File: src/rtl/jk_mod_counter_pkg.sv
// Shared definitions for the JK-based counter family: count-mode encoding and width limits.
package jk_mod_counter_pkg;

    localparam int MAX_WIDTH = 16;

    typedef enum logic [1:0] {
        MODE_HOLD = 2'd0,
        MODE_UP   = 2'd1,
        MODE_DOWN = 2'd2,
        MODE_LOAD = 2'd3
    } count_mode_e;

endpackage

File: src/rtl/jk_mod_counter_jk_ff_cell.sv
// Single JK flip-flop with synchronous active-high reset to a per-cell value.
module jk_ff_cell (
    input  logic clk,
    input  logic rst,
    input  logic rst_val,
    input  logic j,
    input  logic k,
    output logic q,
    output logic qn
);

    logic state;

    // NOTE: sequential state uses non-blocking assignments so every cell samples pre-edge values.
    always_ff @(posedge clk) begin
        if (rst) begin
            state <= rst_val;
        end else begin
            case ({j, k})
                2'b01:   state <= 1'b0;
                2'b10:   state <= 1'b1;
                2'b11:   state <= ~state;
                default: state <= state;
            endcase
        end
    end

    assign q  = state;
    assign qn = ~state;

endmodule

File: src/rtl/jk_mod_counter.sv
// Up/down modulo-N counter built from JK cells, with load clamp, terminal count and wrap flags.
module jk_mod_counter
    import jk_mod_counter_pkg::*;
#(
    parameter int WIDTH     = 4,
    parameter int MODULUS   = 16,
    parameter int RESET_VAL = 0
) (
    input  logic             clk,
    input  logic             rst,
    input  logic             en,
    input  logic             up_dn,
    input  logic             load,
    input  logic [WIDTH-1:0] load_val,
    output logic [WIDTH-1:0] q,
    output logic [WIDTH-1:0] qn,
    output logic             tc,
    output logic             wrap,
    output logic             load_err
);

    if (WIDTH < 1 || WIDTH > MAX_WIDTH) begin : g_bad_width
        $error("jk_mod_counter: WIDTH out of range");
    end

    localparam logic [WIDTH:0]   LAST  = (WIDTH+1)'(MODULUS - 1);
    localparam logic [WIDTH:0]   ONE   = (WIDTH+1)'(1);
    localparam logic [WIDTH-1:0] RST_V = WIDTH'(RESET_VAL);

    count_mode_e      mode;
    logic [WIDTH:0]   cur;
    logic [WIDTH:0]   nxt_ext;
    logic [WIDTH-1:0] nxt;
    logic [WIDTH-1:0] j;
    logic [WIDTH-1:0] k;
    logic             wrap_nxt;
    logic             load_err_nxt;

    assign cur = {1'b0, q};

    always_comb begin
        if (load)    mode = MODE_LOAD;
        else if (en) mode = up_dn ? MODE_UP : MODE_DOWN;
        else         mode = MODE_HOLD;
    end

    // NOTE: every output of this block gets a default first, so no path can infer a latch.
    always_comb begin
        nxt_ext      = cur;
        wrap_nxt     = 1'b0;
        load_err_nxt = 1'b0;
        case (mode)
            MODE_LOAD: begin
                if ({1'b0, load_val} > LAST) begin
                    nxt_ext      = LAST;
                    load_err_nxt = 1'b1;
                end else begin
                    nxt_ext = {1'b0, load_val};
                end
            end
            // Out-of-range states (cur > LAST) are steered back into range and flagged as a wrap.
            MODE_UP: begin
                if (cur >= LAST) begin
                    nxt_ext  = '0;
                    wrap_nxt = 1'b1;
                end else begin
                    nxt_ext = cur + ONE;
                end
            end
            MODE_DOWN: begin
                if (cur == '0 || cur > LAST) begin
                    nxt_ext  = LAST;
                    wrap_nxt = 1'b1;
                end else begin
                    nxt_ext = cur - ONE;
                end
            end
            MODE_HOLD: ;
            default:   ;
        endcase
    end

    assign nxt = nxt_ext[WIDTH-1:0];

    // Excitation table: J and K are never both high, so a changing bit is always a set or a clear.
    assign j = nxt & ~q;
    assign k = ~nxt & q;

    for (genvar i = 0; i < WIDTH; i++) begin : g_cell
        jk_ff_cell u_cell (
            .clk     (clk),
            .rst     (rst),
            .rst_val (RST_V[i]),
            .j       (j[i]),
            .k       (k[i]),
            .q       (q[i]),
            .qn      (qn[i])
        );
    end

    assign tc = up_dn ? (cur == LAST) : (cur == '0);

    // NOTE: reset is synchronous; only flag registers live here and both clear on it.
    always_ff @(posedge clk) begin
        if (rst) begin
            wrap     <= 1'b0;
            load_err <= 1'b0;
        end else begin
            wrap     <= wrap_nxt;
            load_err <= load_err_nxt;
        end
    end

endmodule

File: config.mk
export PLATFORM = ihp-sg13g2
export DESIGN_NAME = jk_mod_counter
export DESIGN_NICKNAME = d
export VERILOG_FILES = /design/src/rtl/jk_mod_counter_pkg.sv /design/src/rtl/jk_mod_counter_jk_ff_cell.sv /design/src/rtl/jk_mod_counter.sv
export SDC_FILE = /design/constraint.sdc
export NUM_CORES = 1
export LEC_CHECK = 0
export BUFFER_PORTS_ARGS = -buffer_cell sg13g2_buf_2
export CAP_MARGIN = 40
export CORE_AREA = 35 35 98 101
export DETAILED_ROUTE_END_ITERATION = 10
export DIE_AREA = 0 0 133 136
export MAX_ROUTING_LAYER = Metal4
export PLACE_DENSITY = 0.36
export SLEW_MARGIN = 20
export SYNTH_ARGS = -nofsm -noshare
export SYNTH_HDL_FRONTEND = slang
export SYNTH_SLANG_ARGS = --single-unit
File: constraint.sdc
create_clock -name clk -period 1.7 [get_ports clk]
set_clock_uncertainty 0.1 [all_clocks]
set_input_delay 0.17 -clock clk [delete_from_list [all_inputs] [get_ports clk]]
set_output_delay 0.17 -clock clk [all_outputs]
set_load 0.01 [all_outputs]
Word level (Yosys, flattened, before mapping)
Cells that the tools add are included.
W data, S select, Z words.

storage, ports and cells
  bits in registers = 5
  bits of input ports = 9
  output and inout port bits = 11

operators by class
  $add $sub $neg = 2
  magnitude comparators = 2
  eq/ne operators = 16
  muxes and demuxes = 14
  bitwise logic cells = 8
  reductions and logical operators = 6

operators with widths
  kind                   count
  $eq A2 B2 Y1 const B   10
  $pmux W1 S3            4
  $pmux W4 S3            1
  $reduce_bool A3 Y1     4
  $eq A2 B1 Y1 const B   5
  $and A4 B4 Y4          2
  $mux W4                2
  $not A4 Y4             2
  $mux W2                3
  $logic_not A5 Y1       1
  $add A4 B1 Y4 const B  1
  $eq A4 B4 Y1 const B   1
  $ge A4 B4 Y1 const B   1
  $gt A4 B4 Y1 const B   1
  $not A1 Y1             4
  $sub A4 B1 Y4 const B  1
  $mux W1                3
  $pmux W1 S2            1
  $logic_or A1 B1 Y1     1

Logic depth before layout (Yosys ltp)
Gate-level depths: netlist of the first run.

  depth in word-level cells = 9
  gate-level depth with buffers = 4
  depth with buffers taken out = 4

Modules after synthesis
A second synthesis of the first run with hierarchy kept.

unflattened totals
  cells, all modules = 75
  area, all modules = 936.2 sq um

by module, submodules not included
  module          times used  cells each  area each (sq um)  sequential area each (sq um)
  jk_mod_counter  1           47          529.8              49.0
  jk_ff_cell      4           7           101.6              49.0

Least setup slack after synthesis of the first run
OpenSTA, ideal clock, no wires.

  kind = register to register
  start point = register g_cell[0].u_cell.state
  end point = register g_cell[3].u_cell.state
  setup time = 0.123 ns
  data arrival time = 0.655 ns
  required time = 1.477 ns
  slack = 0.822 ns
  cell stages (with the launch flop) = 5
  buffers on the path = 0
  period minus slack after synthesis = 0.878 ns
  cell sequence = dfrbpq_1 -> and4_2 -> o21ai_1 -> xnor2_1 -> a21oi_1

on the way
  word-level cells in the longest chain between the ends = 8

ends and longest elaborated chain
  element                                            line                             text
  start: declaration                                 jk_mod_counter_jk_ff_cell.sv:12  logic state;
  start signal: assignment                           jk_mod_counter_jk_ff_cell.sv:17  state <= rst_val;
  start signal: assignment                           jk_mod_counter_jk_ff_cell.sv:22  2'b11: state <= ~state;
  start signal: assignment                           jk_mod_counter_jk_ff_cell.sv:23  default: state <= state;
  $gt A4 B4 Y1 or $logic_not A5 Y1 (tied branches)   jk_mod_counter.sv:71             if (cur == '0 || cur > LAST) begin
  $logic_or A1 B1 Y1                                 jk_mod_counter.sv:71
  $mux W4                                            jk_mod_counter.sv:71
  $pmux W4 S3 (*)                                    jk_mod_counter.sv:52             case (mode)
  $not A4 Y4                                         jk_mod_counter.sv:87             assign k = ~nxt & q;
  $and A4 B4 Y4                                      jk_mod_counter.sv:87
  $eq A2 B2 Y1 or $eq A2 B1 Y1 (tied branches)       jk_mod_counter_jk_ff_cell.sv:19  case ({j, k})
  $pmux W1 S3 or $reduce_bool A3 Y1 (tied branches)  -
  end signal: assignment                             jk_mod_counter_jk_ff_cell.sv:17
  end signal: assignment                             jk_mod_counter_jk_ff_cell.sv:22
  end signal: assignment                             jk_mod_counter_jk_ff_cell.sv:23
  end: declaration                                   jk_mod_counter_jk_ff_cell.sv:12

Every way passes the cells marked *; elsewhere a longest branch is shown, timed or not.
A chain may end at the register's enable or synchronous reset.

Final worst setup path of the first run
  start point = register g_cell[0].u_cell.state
  end point = output port tc

on the way
  word-level cells in the longest chain between the ends = 2

ends and longest elaborated chain
  element                                           line                   text
  $eq A4 B4 Y1 or $logic_not A5 Y1 (tied branches)  jk_mod_counter.sv:101  assign tc = up_dn ? (cur == LAST) : (cur == '0);
  $mux W1 (*)                                       jk_mod_counter.sv:101
  end: declaration                                  jk_mod_counter.sv:17   output logic tc,

Marked as above.

==> impl_metrics.env, run 1 <==
export IMPL_outcome="complete, no violations"
export IMPL_crit_arrival_ns=0.85
export IMPL_htreeDepth=1
export IMPL_pin_count=20
export IMPL_tns_ns=0
export IMPL_grt_max_degree=8
export IMPL_yosysWarnings=1
export IMPL_ctsResizeCount=0
export IMPL_drcViolationCount=0
export IMPL_area_growth_pct=23.98
export IMPL_worst_slew_pin_slew_ns=0.1712
export IMPL_die_y_um=136
export IMPL_maxSlewHeadroom_pct=93.17
export IMPL_yosys_area_top_type="dfrbpq_1"
export IMPL_required_ns=1.43
export IMPL_num_tap_cells=0
export IMPL_syn_instance_count=50
export IMPL_grt_ovfl_total=0
export IMPL_fill_cells=300
export IMPL_clkPwrFrac_pct=22.3
export IMPL_leakage_nw=183.4
export IMPL_drt_total_wl_um=1797
export IMPL_clock_latency_ns=0.14
export IMPL_rsz0062_at_grt="no"
export IMPL_syn_area_per_cell_um2=13.32
export IMPL_hold_viol=0
export IMPL_layout_commonest_cell="buf_2"
export IMPL_row_count=16
export IMPL_fin_crit_sh_pct=66.11
export IMPL_synth_seq_area_share_pct=36.78
export IMPL_start_util_pct=17.51
export IMPL_synth_cell_types=19
export IMPL_antenna_found_initial=0
export IMPL_crit_type="reg2out"
export IMPL_max_freq_mhz=889.8
export IMPL_swShare_pct=21.92
export IMPL_cp_end_kind="primary output"
export IMPL_grt_use_total_pct=1.984
export IMPL_routed_via_density=4.776
export IMPL_gp_congestion=0.6008
export IMPL_post_route_min_period_ns=1.124
export IMPL_setup_viol=0
export IMPL_ctsHoldBuffers=0
export IMPL_antenna_left=0
export IMPL_post_drt_wl_per_cell_um=26.82
export IMPL_tritoncts="built"
export IMPL_max_cap_violations=0
export IMPL_clkTransAtPathRegs_ns=0.04
export IMPL_placed_cells=63
export IMPL_drt_iter0_markers=19
export IMPL_cts_inserted_buffers=3
export IMPL_drv_slew=0
export IMPL_vias=320
export IMPL_io_buffers=18
export IMPL_layout_drive_gt1_share_pct=35.82
export IMPL_firstDrtPassIters=2
export IMPL_cts_root_buffer="buf_2"
export IMPL_p_seq_share_pct=58.9
export IMPL_combPwrFrac_pct=18.8
export IMPL_whs_ns=0.05216
export IMPL_drv_fanout=0
export IMPL_switchingPower_w=0.00006482
export IMPL_die_w_um=133
export IMPL_min_path_cells=2
export IMPL_yosys_top_cells_area="dfrbpq_1, buf_1, o21ai_1"
export IMPL_grt_pass1_vias=358
export IMPL_n_antenna_cell=0
export IMPL_synth_top_cell_area_share_pct=36.78
export IMPL_clockBufferDepth=2
export IMPL_cp_start_kind="flop"
export IMPL_final_nets=77
export IMPL_hpwl_um=1607
export IMPL_die_area_mm2=0.01809
export IMPL_cts_setup_buffers=0
export IMPL_hp_class="in2reg"
export IMPL_peakVddDrop_uv=2027
export IMPL_grt_first_pass_wirelength_um=2606
export IMPL_fin_cells=67
export IMPL_p_int_w=0.0002307
export IMPL_powerDensity_mw_per_mm2=358.2
export IMPL_r2r_cells=4
export IMPL_core_area_mm2=0.003803
export IMPL_critPathMaxFanout=7
export IMPL_final_cell_mix="buf_2, inv_1, o21ai_1, dfrbpq_1, tiehi"
export IMPL_synth_seq_cells=5
export IMPL_clock_sinks=5
export IMPL_syn_area_um2=665.9
[state kept, by name, indices dropped and copies added (netlist names)]
name             cells
wrap                 1
g_cell.u_cell.q      4
[kinds of logic after synthesis]
family | after synthesis | share of synthesized area (%)
other cells | 2 | 2.180
simple gates | 14 | 21.53
buf+inv | 15 | 14.71
compound gates | 9 | 13.08
xor+xnor | 4 | 8.719
mux | 1 | 2.997
flops | 5 | 36.78
[metal layers]
| metal | part of all wire, % | routed length, µm | GRT usage, % |
|---|---|---|---|
| Metal4 | 0.11 | 2 | 0 |
| Metal5 | 0 | 0 | - |
| Metal3 | 48 | 862 | 2.580 |
| Metal2 | 52 | 932 | 3.195 |
[area by class of cell]
type | instances | area, µm² | share of cell area, %
clock buffers | 3 | 27.22 | 3.297
clock inverters | 1 | 5.443 | 0.6593
inverters | 6 | 32.66 | 3.956
multi-input cells | 28 | 308.4 | 37.36
flip-flops and latches | 5 | 244.9 | 29.67
tie cells | 6 | 43.55 | 5.275
repair buffers | 18 | 163.3 | 19.78
[synthesized netlist by cell type]
cell type / n
nor3_1: 2
and4_2: 1
nor4_2: 1
a21oi_1: 3
tielo: 1
a221oi_1: 1
dfrbpq_1: 5
nand3_1: 1
inv_1: 6
nand2_1: 4
and2_1: 1
o21ai_1: 5
xor2_1: 1
tiehi: 1
xnor2_1: 3
nor2_1: 2
and3_1: 2
buf_1: 9
mux2_2: 1
[critical path, cell delays in order (launching register included)]
cell	delay [ns]
dfrbpq_1	0.25
nor4_2	0.22
mux2_2	0.16
buf_2	0.09
[per-stage QoR]
| stage | worst slack [ns] | total power, W | cell area, µm² | util [%] |
|---|---|---|---|---|
| finish | 0.5762 | 0.0002957 | 825.6 | 21.71 |
| detailed placement | 0.7262 | 0.0002337 | 792.9 | 20.85 |
| CTS | 0.5564 | 0.0003020 | 825.6 | 21.71 |
| global route | 0.5105 | 0.0003132 | 825.6 | 21.71 |
| floorplan | 0.8220 | 0.0002099 | 694.9 | - |
| global placement | 0.7148 | 0.0002343 | 792.9 | 20.85 |
[worst paths after layout]
kind,startpoint,endpoint,slack (ns)
min,rst,g_cell[0].u_cell.q$_SDFFE_PP0P_,0.05
max reg2reg,g_cell[0].u_cell.q$_SDFFE_PP0P_,g_cell[3].u_cell.q$_SDFFE_PP0P_,0.73
max,g_cell[0].u_cell.q$_SDFFE_PP0P_,tc,0.58
min reg2reg,g_cell[3].u_cell.q$_SDFFE_PP0P_,g_cell[3].u_cell.q$_SDFFE_PP0P_,0.33
[power by group through the flow]
stage / Clock [W] / Sequential [W] / Combinational, W
after detailed placement: 0 / 0.000176 / 0.0000576
after global routing: 0.0000748 / 0.000175 / 0.0000633
final: 0.0000659 / 0.000174 / 0.0000555
after CTS: 0.0000697 / 0.000174 / 0.0000579
after global placement: 0 / 0.000176 / 0.0000580
after floorplan: 0 / 0.000174 / 0.0000354
(Power assumes the default switching activity.)
==> run 2: changes to the inputs <==
--- a/config.mk
+++ b/config.mk
@@ -11,7 +11,7 @@
 export DETAILED_ROUTE_END_ITERATION = 10
 export DIE_AREA = 0 0 133 136
 export MAX_ROUTING_LAYER = Metal4
-export PLACE_DENSITY = 0.36
+export PLACE_DENSITY = 0.37
 export SLEW_MARGIN = 20
 export SYNTH_ARGS = -nofsm -noshare
 export SYNTH_HDL_FRONTEND = slang
==> constraint.sdc (replaced) <==
create_clock -name clk -period 1 [get_ports clk]
set_clock_uncertainty 0.1 [all_clocks]
set_input_delay 0.1 -clock clk [delete_from_list [all_inputs] [get_ports clk]]
set_output_delay 0.1 -clock clk [all_outputs]
set_load 0.01 [all_outputs]
==> run 2 against run 1 <==
Effect of this change: total power up 74%; clock power up 70%; non-clock buffer count up 5; critical path depth up 3; sequential power up 71%; final cell count up 7.5%; critical path type is now in2reg.
==> impl_metrics.env, run 2 (synthesized netlist as in run 1, its figures left out) <==
export IMPL_leakage_nw=182.8
export IMPL_cts_inserted_buffers=3
export IMPL_antenna_found_initial=0
export IMPL_antenna_left=0
export IMPL_dpl_instance_area_um2=807.4
export IMPL_fill_cells=288
export IMPL_layout_commonest_cell="buf_2"
export IMPL_cp_end_kind="flop"
export IMPL_hp_class="in2reg"
export IMPL_fin_crit_sh_pct=96.38
export IMPL_clockBufferDepth=2
export IMPL_area_growth_pct=31.61
export IMPL_gp_congestion=0.6118
export IMPL_clock_sinks=5
export IMPL_outcome="complete, no violations"
export IMPL_crit_arrival_ns=0.88
export IMPL_grt_ovfl_total=0
export IMPL_drv_fanout=0
export IMPL_vias=333
export IMPL_drt_iter0_markers=11
export IMPL_critPathMaxFanout=3
export IMPL_maxSlewHeadroom_pct=94.35
export IMPL_power_total_w=0.0005140
export IMPL_routed_via_density=4.625
export IMPL_grt_use_total_pct=2.076
export IMPL_firstDrtPassIters=4
export IMPL_max_cap_violations=0
export IMPL_grt_max_degree=8
export IMPL_grt_pass1_vias=369
export IMPL_post_drt_wl_per_cell_um=26.00
export IMPL_max_freq_mhz=1038
export IMPL_worstReg2RegStart="g_cell[1].u_cell.q$_SDFFE_PP0P_"
export IMPL_cts_root_buffer="buf_2"
export IMPL_required_ns=0.91
export IMPL_min_path_cells=3
export IMPL_rsz0062_at_grt="no"
export IMPL_htreeDepth=1
export IMPL_post_route_cell_area_um2=876.4
export IMPL_start_util_pct=17.51
export IMPL_r2r_cells=5
export IMPL_cp_start_kind="input pin"
export IMPL_drcViolationCount=0
export IMPL_drt_total_wl_um=1872
export IMPL_die_y_um=136
export IMPL_hpwl_um=1632
export IMPL_layout_drive_gt1_share_pct=37.50
export IMPL_largest_reg_flops=4
export IMPL_grt_first_pass_wirelength_um=2678
export IMPL_die_area_mm2=0.01809
export IMPL_post_route_min_period_ns=0.9638
export IMPL_final_nets=82
export IMPL_core_area_mm2=0.003803
export IMPL_postLayoutCoreUtil_pct=23.04
export IMPL_regToRegEndpoint="g_cell[3].u_cell.q$_SDFFE_PP0P_"
export IMPL_final_cell_mix="buf_2, inv_1, o21ai_1, tiehi"
export IMPL_r2r_slack_ns=0.07
export IMPL_setup_viol=0
export IMPL_multi_input_area_um2=308.4
export IMPL_worst_slew_pin_slew_ns=0.1416
export IMPL_drv_slew=0
export IMPL_wirelength_metal2_um=889
export IMPL_clkTransAtPathRegs_ns=0.04
export IMPL_tns_ns=0
export IMPL_wl_metal3_um=979
export IMPL_n_antenna_cell=0
export IMPL_seq_area_um2=250.4
export IMPL_clock_latency_ns=0.14
export IMPL_hold_viol=0
export IMPL_metal4_length_um=3
export IMPL_num_tap_cells=0
export IMPL_tritoncts="built"
export IMPL_crit_type="in2reg"
export IMPL_powerDensity_mw_per_mm2=586.5
export IMPL_hp_start="load_val[0]"
export IMPL_min_to="g_cell[0].u_cell.q$_SDFFE_PP0P_"
export IMPL_io_buffers=18
export IMPL_pin_count=20
export IMPL_peakVddDrop_uv=2033
export IMPL_die_w_um=133
export IMPL_row_count=16
## run 2: cell types whose count changed in the layout (fill, tap and decap cells not counted)
cell	previous run	this run
dfrbpq_1	5	2
buf_1	0	4
dfrbpq_2	0	3
dlygate4sd3_1	0	1
## run 2: timing repair
| item | CTS | global route |
|---|---|---|
| hold buffers | 1 | 0 |
| pin swaps | 1 | 0 |
| gates resized for setup | 1 | 2 |
| setup endpoints to repair | 1 | 1 |
| setup buffers | 1 | 1 |
| hold endpoints to repair | 2 | 0 |
## run 2: final cells by class
type	instances	area share [%]
clock buffer	3	3.106
clock inverter	1	0.6211
inverter	6	3.727
multi-input combinational	28	35.20
sequential	5	28.57
tie	6	4.969
timing repair buffer	23	23.81
## run 2: critical path, cell delays in order
cell           delay (ns)
dlygate4sd3_1        0.36
buf_2                0.09
inv_1                0.06
and3_1               0.14
nand3_1              0.08
o21ai_1              0.04
## run 2: worst max-delay path by stage
stage	start	end	slack, ns	depth (start not counted)
2_1_floorplan	g_cell[0].u_cell.q$_SDFFE_PP0P_	g_cell[3].u_cell.q$_SDFFE_PP0P_	0.12	4
4_1_cts	g_cell[0].u_cell.q$_SDFFE_PP0P_	tc	0.01	3
3_3_place_gp	g_cell[1].u_cell.q$_SDFFE_PP0P_	g_cell[3].u_cell.q$_SDFFE_PP0P_	0.1	4
3_5_place_dp	g_cell[0].u_cell.q$_SDFFE_PP0P_	g_cell[3].u_cell.q$_SDFFE_PP0P_	0.1	4
5_1_grt	rst	g_cell[2].u_cell.q$_SDFFE_PP0P_	0.002	6
6_report	rst	g_cell[2].u_cell.q$_SDFFE_PP0P_	0.04	6
## run 2: metal layers
metal | share of wire, % | global-route usage, % | vias up
Metal1 | - | - | 198
Metal2 | 47 | 3.144 | 133
Metal3 | 52 | 2.853 | 2
Metal4 | 0.16 | 0 | 0
Metal5 | 0 | - | -
## run 2: metrics by stage
stage,hold WS (ns),setup slack (ns),cells
after floorplan,0.05272,0.1220,54
final,0.02628,0.03616,72
after CTS,0.01555,0.01299,71
after detailed placement,0.1358,0.09985,65
after global routing,0.04010,0.001628,72
after global placement,0.1354,0.09955,65
## run 2: power breakdown
| part | internal (W) | switching [W] |
|---|---|---|
| clock network | 0.0000618 | 0.0000504 |
| logic | 0.0000507 | 0.0000542 |
| registers | 0.000289 | 0.00000796 |
==> run 3: changes to the inputs <==
--- a/config.mk
+++ b/config.mk
@@ -12,6 +12,8 @@
 export DIE_AREA = 0 0 133 136
 export MAX_ROUTING_LAYER = Metal4
 export PLACE_DENSITY = 0.37
+export RECOVER_POWER = 50
+export SETUP_SLACK_MARGIN = 0.3
 export SLEW_MARGIN = 20
 export SYNTH_ARGS = -nofsm -noshare
 export SYNTH_HDL_FRONTEND = slang
==> run 3 against run 2 <==
Effect of this change: maximum frequency rose by 1.9%; sequential power barely moved; clock power grew 6%; critical path depth shrank 3; die area did not move; non-clock buffer count is 3 higher; total power up 4.2%; combinational power rose by 15%; setup slack gained 0.018 ns; flip-flop and latch count did not move; largest cell class unchanged; largest power group unchanged; highest routed layer unchanged.
==> impl_metrics.env, run 3 (synthesized netlist as in run 1, its figures left out) <==
export IMPL_outcome="complete, no violations"
export IMPL_power_total_w=0.0005355
export IMPL_pin_count=20
export IMPL_area_growth_pct=40.05
export IMPL_drv_slew=0
export IMPL_critPathMaxFanout=4
export IMPL_htreeDepth=1
export IMPL_max_freq_mhz=1058
export IMPL_antenna_left=0
export IMPL_cp_start_kind="flop"
export IMPL_grt_use_total_pct=2.314
export IMPL_rsz0062_at_grt="yes"
export IMPL_min_to="g_cell[0].u_cell.q$_SDFFE_PP0P_"
export IMPL_gp_congestion=0.6021
export IMPL_peakVddDrop_uv=2395
export IMPL_grt_util_metal2_pct=3.499
export IMPL_antenna_found_initial=0
export IMPL_grt_max_degree=8
export IMPL_row_count=16
export IMPL_r2r_cells=5
export IMPL_multi_input_area_um2=308.4
export IMPL_regToRegEndpoint="g_cell[3].u_cell.q$_SDFFE_PP0P_"
export IMPL_maxSlewHeadroom_pct=95.05
export IMPL_gr_max_usage_layer="Metal2"
export IMPL_drt_total_wl_um=1991
export IMPL_grt_ovfl_total=0
export IMPL_cts_inserted_buffers=3
export IMPL_die_area_mm2=0.01809
export IMPL_fin_crit_sh_pct=94.55
export IMPL_crit_type="reg2out"
export IMPL_hp_start="load_val[0]"
export IMPL_die_w_um=133
export IMPL_clock_latency_ns=0.15
export IMPL_r2r_slack_ns=0.07
export IMPL_fill_cells=280
export IMPL_drcViolationCount=0
export IMPL_post_route_min_period_ns=0.9455
export IMPL_worst_slew_pin_slew_ns=0.1241
export IMPL_powerDensity_mw_per_mm2=574.1
export IMPL_die_y_um=136
export IMPL_worstReg2RegStart="g_cell[0].u_cell.q$_SDFFE_PP0P_"
export IMPL_io_buffers=18
export IMPL_hold_viol=0
export IMPL_vias=346
export IMPL_crit_arrival_ns=0.75
export IMPL_num_tap_cells=0
export IMPL_post_drt_wl_per_cell_um=26.55
export IMPL_placed_cells=64
export IMPL_drv_fanout=0
export IMPL_cts_root_buffer="buf_2"
export IMPL_start_util_pct=17.51
export IMPL_grt_pass1_vias=384
export IMPL_min_path_cells=3
export IMPL_max_cap_violations=0
export IMPL_leakage_nw=181.2
export IMPL_tns_ns=0
export IMPL_final_nets=85
export IMPL_required_ns=0.80
export IMPL_layout_drive_gt1_share_pct=37.33
export IMPL_fin_cells=75
export IMPL_hpwl_um=1664
export IMPL_routed_via_density=4.613
export IMPL_n_antenna_cell=0
export IMPL_seq_area_um2=250.4
export IMPL_clockBufferDepth=2
export IMPL_layout_commonest_cell="buf_2"
export IMPL_hp_class="in2reg"
export IMPL_clkTransAtPathRegs_ns=0.05
export IMPL_largest_reg_flops=4
export IMPL_tritoncts="built"
export IMPL_final_cell_mix="buf_2, buf_1, inv_1, o21ai_1, tiehi"
export IMPL_drt_iter0_markers=7
export IMPL_firstDrtPassIters=2
export IMPL_use_metal4_pct=0
export IMPL_core_area_mm2=0.003803
export IMPL_clock_sinks=5
export IMPL_grt_first_pass_wirelength_um=2908
export IMPL_setup_viol=0
export IMPL_cp_end_kind="primary output"
export IMPL_grtUsagemetal3_pct=3.185
[run 3: cell types whose count changed in the layout (fill, tap and decap cells not counted)]
cell and change:
buf_1 +4, buf_2 -3, buf_8 +2, inv_1 -2
inv_2 +1, inv_4 +1
[run 3: worst max path at each step]
stage                               startpoint                              end  slack [ns]  depth (start not counted)
2_1_floorplan  g_cell[1].u_cell.q$_SDFFE_PP0P_  g_cell[3].u_cell.q$_SDFFE_PP0P_        0.17                          4
3_3_place_gp                             up_dn  g_cell[3].u_cell.q$_SDFFE_PP0P_        0.12                          5
3_5_place_dp                             up_dn  g_cell[3].u_cell.q$_SDFFE_PP0P_         0.1                          5
4_1_cts        g_cell[0].u_cell.q$_SDFFE_PP0P_                               tc        0.05                          3
5_1_grt        g_cell[0].u_cell.q$_SDFFE_PP0P_                               tc        0.02                          3
6_report       g_cell[0].u_cell.q$_SDFFE_PP0P_                               tc        0.05                          3
[run 3: critical path: stages (launching register included)]
cell	delay, ns
dfrbpq_2	0.21
and4_2	0.18
mux2_2	0.13
buf_8	0.08
[run 3: layer usage]
metal | vias to the layer above | routed length (µm) | part of all wire [%]
Metal5 | - | 0 | 0
Metal2 | 139 | 971 | 49
Metal4 | 0 | 23 | 1.2
Metal1 | 203 | - | -
Metal3 | 4 | 997 | 50
[run 3: timing repair]
item / 4_1_cts / 5_1_grt
pin swaps: 2 / 5
setup buffers: 5 / 1
gates resized for setup: 5 / 4
hold buffers: 1 / 0
endpoints found under the hold margin: 2 / 0
setup endpoints to repair: 11 / 12
[run 3: layout make-up]
type                            instances  share of cell area [%]
Clock buffer                            3                   2.918
Clock inverter                          1                  0.5837
Inverter                                6                   4.280
Multi-Input combinational cell         28                   33.07
Sequential cell                         5                   26.85
Tie cell                                6                   4.669
Timing Repair Buffer                   26                   27.63
[run 3: metrics by stage]
stage	hold slack [ns]	setup WS, ns	instance area (µm²)	utilization, %
detailed placement	0.1387	0.09737	805.6	21.18
global placement	0.1395	0.1153	805.6	21.18
finish	0.01570	0.05454	932.6	24.52
CTS	0.008734	0.04681	914.5	24.05
global route	0.006609	0.02104	932.6	24.52
floorplan	0.05268	0.1681	700.4	-
[run 3: report_power, final]
group          total [W]  switching, W  internal, W
logic           0.000121     0.0000590    0.0000618
registers       0.000295    0.00000691     0.000288
clock network   0.000119     0.0000571    0.0000620
